[src/rtl/instr_mem_pkg.sv]
// Shared types and constants for the TinyChip instruction store.
// Optional parity storage is enabled with INSTR_PARITY_EN.
package instr_mem_pkg;

   typedef enum logic [1:0] {
      IDLE,
      LOAD,
      RUN
   } state_e;

   localparam int IW_DEF = 9;
   localparam int AW_DEF = 8;

   localparam logic [IW_DEF-1:0] NOP_WORD_DEF = '0;

   // Even parity bit: makes the total count of ones even.
   function automatic logic even_par(input logic [63:0] d);
      return ^d;
   endfunction

endpackage

[src/rtl/instr_mem_array.sv]
// Simple dual-port RAM: synchronous write, registered 1-cycle read.
// The read register only updates on re, so rdata holds between reads.
module instr_mem_array
   import instr_mem_pkg::*;
#(
   parameter int W  = IW_DEF,
   parameter int AW = AW_DEF
) (
   input  logic          clk,
   input  logic          we,
   input  logic [AW-1:0] waddr,
   input  logic [W-1:0]  wdata,
   input  logic          re,
   input  logic [AW-1:0] raddr,
   output logic [W-1:0]  rdata
);

   logic [W-1:0] mem_q [2**AW];
   logic [W-1:0] rdata_q;

   always_ff @(posedge clk) begin
      if (we) begin
         mem_q[waddr] <= wdata;
      end
      if (re) begin
         rdata_q <= mem_q[raddr];
      end
   end

   assign rdata = rdata_q;

endmodule

[src/rtl/instr_fetch_mem.sv]
// Loadable instruction store with valid/ready fetch port and done flag.
// Define INSTR_PARITY_EN to store and check an even-parity bit per word.
module instr_fetch_mem
   import instr_mem_pkg::*;
#(
   parameter int            IW       = IW_DEF,
   parameter int            AW       = AW_DEF,
   parameter logic [IW-1:0] NOP_WORD = IW'(NOP_WORD_DEF)
) (
   input  logic          clk,
   input  logic          reset,
   input  logic          load_start,
   input  logic          load_valid,
   input  logic          load_last,
   input  logic [IW-1:0] load_data,
   output logic          load_ready,
   input  logic          req_valid,
   input  logic [AW-1:0] req_addr,
   output logic          req_ready,
   output logic          resp_valid,
   input  logic          resp_ready,
   output logic [IW-1:0] resp_instr,
   output logic [AW-1:0] resp_addr,
   output logic          resp_err,
   output logic [AW:0]   prog_len,
   output logic          done,
   output logic          parity_err
);

`ifdef INSTR_PARITY_EN
   localparam int MW = IW + 1;
`else
   localparam int MW = IW;
`endif

   localparam logic [AW-1:0] PTR_MAX = '1;

   state_e        state_q, state_d;
   logic [AW-1:0] ptr_q, ptr_d;
   logic [AW:0]   prog_len_q, prog_len_d;
   logic          resp_valid_q, resp_valid_d;
   logic [AW-1:0] resp_addr_q, resp_addr_d;
   logic          resp_oor_q, resp_oor_d;
   logic          resp_mem_q, resp_mem_d;
   logic          done_q, done_d;
   logic          perr_q, perr_d;

   logic          fetch_en;
   logic          accept;
   logic          consume;
   logic          oor;
   logic          ld_we;
   logic          ld_fin;
   logic          par_bad;
   logic [MW-1:0] wr_word;
   logic [MW-1:0] rd_word;

`ifdef INSTR_PARITY_EN
   always_comb begin
      wr_word = {even_par(64'(load_data)), load_data};
      par_bad = rd_word[IW] != even_par(64'(rd_word[IW-1:0]));
   end
`else
   always_comb begin
      wr_word = load_data;
      par_bad = 1'b0;
   end
`endif

   instr_mem_array #(
      .W  (MW),
      .AW (AW)
   ) u_mem (
      .clk   (clk),
      .we    (ld_we),
      .waddr (ptr_q),
      .wdata (wr_word),
      .re    (accept),
      .raddr (req_addr),
      .rdata (rd_word)
   );

   // Fetches are served whenever no load is in progress (IDLE included,
   // where prog_len is 0 so every fetch reports out of range).
   always_comb begin
      fetch_en   = reset && (state_q != LOAD);
      load_ready = reset && (state_q == LOAD);
      req_ready  = fetch_en && !load_start
                   && (!resp_valid_q || resp_ready);
      accept     = req_valid && req_ready;
      consume    = resp_valid_q && resp_ready;
      oor        = {1'b0, req_addr} >= prog_len_q;
      ld_we      = (state_q == LOAD) && load_valid && !load_start;
      ld_fin     = ld_we && (load_last || (ptr_q == PTR_MAX));
   end

   always_comb begin
      state_d      = state_q;
      ptr_d        = ptr_q;
      prog_len_d   = prog_len_q;
      resp_valid_d = resp_valid_q;
      resp_addr_d  = resp_addr_q;
      resp_oor_d   = resp_oor_q;
      resp_mem_d   = resp_mem_q;
      done_d       = done_q;
      perr_d       = perr_q
                     | (resp_valid_q && resp_mem_q && par_bad);

      if (accept) begin
         resp_valid_d = 1'b1;
         resp_addr_d  = req_addr;
         resp_oor_d   = oor;
         resp_mem_d   = !oor;
         if (oor) begin
            done_d = 1'b1;
         end
      end else if (consume) begin
         resp_valid_d = 1'b0;
      end

      if (load_start) begin
         state_d      = LOAD;
         ptr_d        = '0;
         prog_len_d   = '0;
         done_d       = 1'b1;
         resp_valid_d = 1'b0;
         perr_d       = 1'b0;
      end else if (ld_we) begin
         ptr_d = ptr_q + AW'(1);
         if (ld_fin) begin
            state_d    = RUN;
            ptr_d      = '0;
            prog_len_d = {1'b0, ptr_q} + (AW+1)'(1);
            done_d     = 1'b0;
         end
      end

      if (state_q == LOAD) begin
         resp_valid_d = 1'b0;
      end
   end

   always_ff @(posedge clk) begin
      if (!reset) begin
         state_q      <= IDLE;
         ptr_q        <= '0;
         prog_len_q   <= '0;
         resp_valid_q <= 1'b0;
         resp_addr_q  <= '0;
         resp_oor_q   <= 1'b0;
         resp_mem_q   <= 1'b0;
         done_q       <= 1'b1;
         perr_q       <= 1'b0;
      end else begin
         state_q      <= state_d;
         ptr_q        <= ptr_d;
         prog_len_q   <= prog_len_d;
         resp_valid_q <= resp_valid_d;
         resp_addr_q  <= resp_addr_d;
         resp_oor_q   <= resp_oor_d;
         resp_mem_q   <= resp_mem_d;
         done_q       <= done_d;
         perr_q       <= perr_d;
      end
   end

   always_comb begin
      resp_valid = resp_valid_q;
      resp_addr  = resp_addr_q;
      resp_err   = resp_oor_q | (resp_mem_q & par_bad);
      prog_len   = prog_len_q;
      done       = done_q;
      parity_err = perr_q;
      if (resp_mem_q) begin
         resp_instr = rd_word[IW-1:0];
      end else if (resp_oor_q) begin
         resp_instr = NOP_WORD;
      end else begin
         resp_instr = '0;
      end
   end

endmodule

[config.mk]
export PLATFORM = asap7
export DESIGN_NAME = instr_fetch_mem
export DESIGN_NICKNAME = d
export VERILOG_FILES = /design/src/rtl/instr_mem_pkg.sv /design/src/rtl/instr_mem_array.sv /design/src/rtl/instr_fetch_mem.sv
export SDC_FILE = /design/constraint.sdc
export NUM_CORES = 2
export LEC_CHECK = 0
export BUFFER_PORTS_ARGS = -buffer_cell BUFx2_ASAP7_75t_R
export CORE_UTILIZATION = 55
export CORNER = WC
export CTS_BUF_LIST = BUFx16f_ASAP7_75t_R
export DETAILED_ROUTE_END_ITERATION = 10
export GPL_TIMING_DRIVEN = 1
export PLACE_DENSITY = 0.83
export SLEW_MARGIN = 20
export SYNTH_ARGS = -nofsm -noshare
export SYNTH_HDL_FRONTEND = slang
export SYNTH_HIERARCHICAL = 1
export SYNTH_MINIMUM_KEEP_SIZE = 0
export SYNTH_SLANG_ARGS = --single-unit
export TNS_END_PERCENT = 5
[constraint.sdc]
# times in ps, capacitances in fF
create_clock -name clk -period 670 [get_ports clk]
set_input_delay 100.5 -clock clk [delete_from_list [all_inputs] [get_ports clk]]
set_output_delay 100.5 -clock clk [all_outputs]
set_load 1 [all_outputs]
## Word level (Yosys, flattened, before mapping)

Memories as Yosys holds them, arrays and structs flattened. A register that Yosys moved wholly into a read port is not among the register bits.
Cells that the tools add are included.

| word-level totals | value |
|---|---|
| output and inout port bits | 32 |
| input bits | 24 |
| RAM bits | 2304 |
| memories | 1 |
| logic and storage cells | 51 |
| register bits | 31 |

Memory list:

| memory | depth | width | rd ports | clocked after Yosys merged registers in | write ports | line | RTL |
|---|---|---|---|---|---|---|---|
| u_mem.mem_q | 256 | 9 | 1 | 1 | 1 | instr_mem_array.sv:18 | `logic [W-1:0] mem_q [2**AW];` |

| operators by class | value |
|---|---|
| eq/ne operators | 3 |
| mux-type cells | 13 |
| $add $sub $neg | 2 |
| magnitude comparators | 1 |
| bitwise gates (word level) | 1 |
| reductions and logical operators | 21 |

Operator list:

| kind | count |
|---|---|
| two-way mux 1 bit | 11 |
| adder 8 x 1 -> 9 bit, second input constant | 1 |
| greater-or-equal comparator 8 x 9 -> 1 bit | 1 |
| logical AND 1 bit | 9 |
| two-way mux 9 bit | 1 |
| adder 8 x 1 -> 8 bit, second input constant | 1 |
| equality test 8 bit, second input constant | 1 |
| two-way mux 8 bit | 1 |
| nonzero test 2 bit | 3 |
| AND reduction 2 bit | 2 |
| logical NOT 1 bit | 3 |
| OR reduction 3 bit | 1 |
| equality test 2 x 1 -> 1 bit, second input constant | 1 |
| logical OR 1 bit | 2 |
| inequality test 2 x 1 -> 1 bit, second input constant | 1 |
| OR reduction 2 bit | 1 |
| inverter 1 bit | 1 |

## Depth between registers and ports, before layout

| depth | value |
|---|---|
| depth in word-level cells | 8 |
| mapped depth | 13 |
| mapped depth without buffers | 9 |

## Hierarchy

Netlist, hierarchy kept.

By module, submodules not included:

| module | area each (sq um) | sequential area each (sq um) | cells each | times used |
|---|---|---|---|---|
| instr_mem_array | 1561.708 | 674.471 | 12131 | 1 |
| instr_fetch_mem | 25.457 | 9.040 | 212 | 1 |

## Worst setup path before layout

Ideal clock, no wire load.

| path | value |
|---|---|
| kind | register to register |
| start point | register state_q[0] |
| end point | memory u_mem/mem_q[154][0] (netlist name) |
| setup slack | 29.6 ps |
| required time | 641.1 ps |
| library setup time | 28.9 ps |
| cell stages (with the launch flop) | 11 |
| path buffers | 3 |
| data arrival time | 611.4 ps |
| clock period less this slack | 640.4 ps |
| cells stage by stage | DFFHQNx1 -> INVx1 -> AND3x1 -> AND2x2 -> INVx1 -> OR5x1 -> BUFx2 -> BUFx2 -> NOR2x1 -> BUFx2 -> AO21x1 |

| on the way | value |
|---|---|
| word-level cells in the longest chain between the ends | 5 |

Ends and longest elaborated chain:

| what | line | RTL |
|---|---|---|
| start, declared | instr_fetch_mem.sv:38 | `state_e state_q, state_d;` |
| start signal, assigned | instr_fetch_mem.sv:155 | `state_q <= state_d;` |
| equality test 2 x 1 -> 1 bit | instr_fetch_mem.sv:93 | `ld_we = (state_q == LOAD) && load_valid && !load_start;` |
| logical AND 1 bit (2 in series) | instr_fetch_mem.sv:93 |  |
| net ld_we | instr_fetch_mem.sv:52 | `logic ld_we;` |
| two-way mux 1 bit | instr_mem_array.sv:22 | `if (we) begin` |
| two-way mux 1 bit (implied by the code) | instr_mem_array.sv:23 | `mem_q[waddr] <= wdata;` |
| end, declared | instr_mem_array.sv:18 |  |

The timed path passes the listed nets, and every way through them passes these cells.

## Final worst setup path

| path | value |
|---|---|
| start point | register state_q[0] |
| end point | memory u_mem/mem_q[71][4] (netlist name) |

Same word-level chain as after synthesis.

==> results_dict.tcl <==
set metrics [dict create \
    htree_levels 3 \
    cp_top_family "simple AND/OR/NAND/NOR gates" \
    first_global_vias 97089 \
    syn_avg_cell_area_sq_um 0.129 \
    die_w_microns 55.7 \
    clock-sinks 2344 \
    num_vias 110410 \
    antenna_cells 0 \
    synthToLayoutAreaGrowth_pct 2.76 \
    placedCellCount 12380 \
    setup_viol 0 \
    cts_setup_buffers 0 \
    rsz0062_at_grt "no" \
    fin_crit_sh_pct 97.7 \
    maxSlewHeadroom_pct 23.9 \
    drt-total-wl_microns 38800 \
    path_cells "INVx1, AND3x1, AND2x2, AND3x1, AND3x1, BUFx3, AND2x2, NOR2x1, AO21x1" \
    synthTopCellsByCount "2584 x AO21x1, 2344 x DFFHQNx1, 2243 x NOR2x1" \
    synth.most_common_cell "AO21x1" \
    switchingPower_uw 1450 \
    clock_path_buffers 3 \
    ys_ff_latch 2344 \
    synth-main-ff-cell "DFFHQNx1" \
    synth_top_area_cell "DFFHQNx1" \
    routabilityCongestion 0.623 \
    start_util_pct 55.3 \
    root_buffer "BUFx16f" \
    num_rows 198 \
    clkPwrFrac_pct 36.9 \
    insertion_delay_ps 151 \
    hold_violations 0 \
    swShare_pct 23.9 \
    synth.net_count 12367 \
    p_int_uw 4570 \
    max_cap_viol_count 0 \
    fin_crit_ps 655 \
    die-area_sq_um 3100 \
    path_common_cell "AND3x1" \
    dp_hpwl_microns 25900 \
    async_reset_ff_share_pct 0 \
    drive_gt1_share_pct 22.6 \
    power_per_cell_area_nw_per_um2 3700 \
    critPathArrivalTime_ps 785 \
    slowest_delay_ps 100 \
    crit_buf_inv 2 \
    grt_pass1_wl_microns 56700 \
    track_usage_pct 14.4 \
    antenna_left 0 \
    die_h_microns 55.7 \
    leakagePower_uw 20.5 \
    syn_inst 12343 \
    slew_violations 0 \
    cts_tree "built" \
    crit_required_ps 801 \
    status "completed" \
    place_ws_ps -20.9 \
    instances_no_fill 12615 \
    ioPinCount 56 \
    end_kind "register" \
    ys_seq_area_share_pct 43.1 \
    seq_power_share_pct 54.6 \
    cts.clk_slew.worst_paths_ps 24 \
    crit_fanout 18 \
    power_frac_comb_pct 8.5 \
    seqCellArea_sq_um 684 \
    yosysWarningCount 33 \
    fin_skew_ps 23.3 \
    grt_overflow 0 \
    numCtsBuffers 120 \
    startpoint_type "register" \
    netlist_area_sq_um 1590 \
    port_buffers 54 \
    critPathKind "register to register" \
    fin_util_pct 56.8 \
    vias_per_cell 8.75 \
    coreArea_sq_um 2870 \
    grt_max_degree 69 \
    drt_iter0_drc 3126 \
    synth_cell_types 44 \
    synth_top_area_share_pct 43.1 \
    first_pass_iters 6 \
    hp-class "input pin to register" \
    timing.final.ws_setup_ps 15.5 \
    fmax_mhz 1530 \
    drcViolationCount 0 \
    wl_per_cell_microns 3.08 \
    crit_slowest_cell "AND2x2" \
    nets 11941 \
    ir_drop_mv 3.09 \
    multi_input_area_sq_um 789 \
    yosys-top-cells-area "DFFHQNx1 43%, AO21x1 14%, NOR2x1 12%" \
    max_slew.worst_pin.slew_ps 243 \
    fill_cells 12818 \
]
through the flow:
| step | hold slack [ps] | power, uW | setup TNS, ps | area [sq um] |
|---|---|---|---|---|
| 6_report | 29.7 | 6040 | 0 | 1630 |
| 5_1_grt | 18.2 | 6130 | 0 | 1630 |
| 4_1_cts | 6.77 | 6020 | 0 | 1630 |
| 3_5_place_dp | 85.2 | 3900 | -69.7 | 1580 |
| 3_3_place_gp | 82.7 | 3900 | -79.2 | 1580 |
| 2_1_floorplan | 79.2 | 3790 | 0 | 1590 |
sequential cells by signal (all words and copies together) (netlist names):
name and cells:
resp_valid 1, resp_addr 8, resp_mem_q 1, ptr_q 8, done 1, state_q 2, u_mem/rdata 9, resp_oor_q 1
prog_len 9, u_mem/mem_q 2304
cells in the final DEF, fill, tap and decap left out, types with 15 or more instances in the layout:
master / Yosys / final
OA33x2: 54 / 54
AOI21x1: 15 / 15
AND3x1: 161 / 161
AND2x2: 389 / 389
DFFHQNx1: 2344 / 2344
OA221x2: 33 / 33
INVx1: 502 / 519
OR2x2: 414 / 414
BUFx2: 1156 / 282
AOI211x1: 209 / 209
OR3x1: 87 / 87
INVx2: 1 / 51
BUFx5: 0 / 37
NOR2x1: 2243 / 2243
BUFx16f: 0 / 131
AO221x1: 75 / 75
OA211x2: 713 / 713
OAI21x1: 194 / 194
OR4x1: 78 / 78
NAND2x1: 749 / 749
BUFx6f: 10 / 171
AO32x1: 17 / 17
BUFx3: 80 / 196
OA21x2: 132 / 132
AO33x2: 41 / 41
AO21x1: 2584 / 2584
routing by layer:
metal  global-route usage [%]  up-vias  routed length [microns]  part of all wire [%]
M1                          -    40568                        -                     -
M2                       33.0    59939                    12400                    32
M3                       29.6     9145                    18700                    48
M4                       5.03      734                     6520                    17
M5                       2.72       24                     1130                   2.9
M6                     0.0669        0                       48                  0.12
M7                          0        -                        0                     0
worst register-to-register path, stage by stage (launching register included):
cell	delay, ps
DFFHQNx1	74
INVx1	41
AND3x1	57
AND2x2	58
AND3x1	87
AND3x1	56
BUFx3	70
AND2x2	109
NOR2x1	46
AO21x1	40
cell type report:
cell class,count,area share (%)
clock buffer,131,2.58
clock inverter,93,0.458
tie,1,0.00268
timing repair buffer,700,4.27
multi-input combinational,8246,48.3
sequential,2344,41.9
tap,596,1.07
inverter,504,1.37
what timing repair did:
| item | CTS | global route |
|---|---|---|
| endpoints found under the hold margin | 8 | 13 |
| resized for setup | 0 | 0 |
| hold buffers | 7 | 1 |
final timing paths:
| path | endpoint | slack, ps | cells after the start | start |
|---|---|---|---|---|
| setup / recovery | u_mem/mem_q[71][4]$_DFFE_PP_ | 15 | 9 | state_q[0]$_SDFFE_PN0P_ |
| hold / removal | u_mem/mem_q[94][0]$_DFFE_PP_ | 30 | 2 | load_data[0] |
| setup reg to reg | u_mem/mem_q[71][4]$_DFFE_PP_ | 15 | 9 | state_q[0]$_SDFFE_PN0P_ |
| hold reg to reg | u_mem/mem_q[14][2]$_DFFE_PP_ | 85 | 1 | u_mem/mem_q[14][2]$_DFFE_PP_ |
power by group through the flow:
stage | Clock, uW | Sequential [uW] | Combinational [uW]
floorplan | 0 | 3400 | 391
finish | 2230 | 3290 | 512
global placement | 0 | 3400 | 497
global route | 2310 | 3290 | 524
CTS | 2220 | 3300 | 502
detailed placement | 0 | 3400 | 500
cells by family after synthesis:
logic type	count (synthesis)	share of synthesized area [%]
simple gates	4144	23.0
compound gates	4097	26.7
flops	2344	43.1
buf+inv	1752	7.25
xor+xnor	5	0.0505
other cells	1	0.00276
No activity file was read; power rests on OpenSTA's default activity.
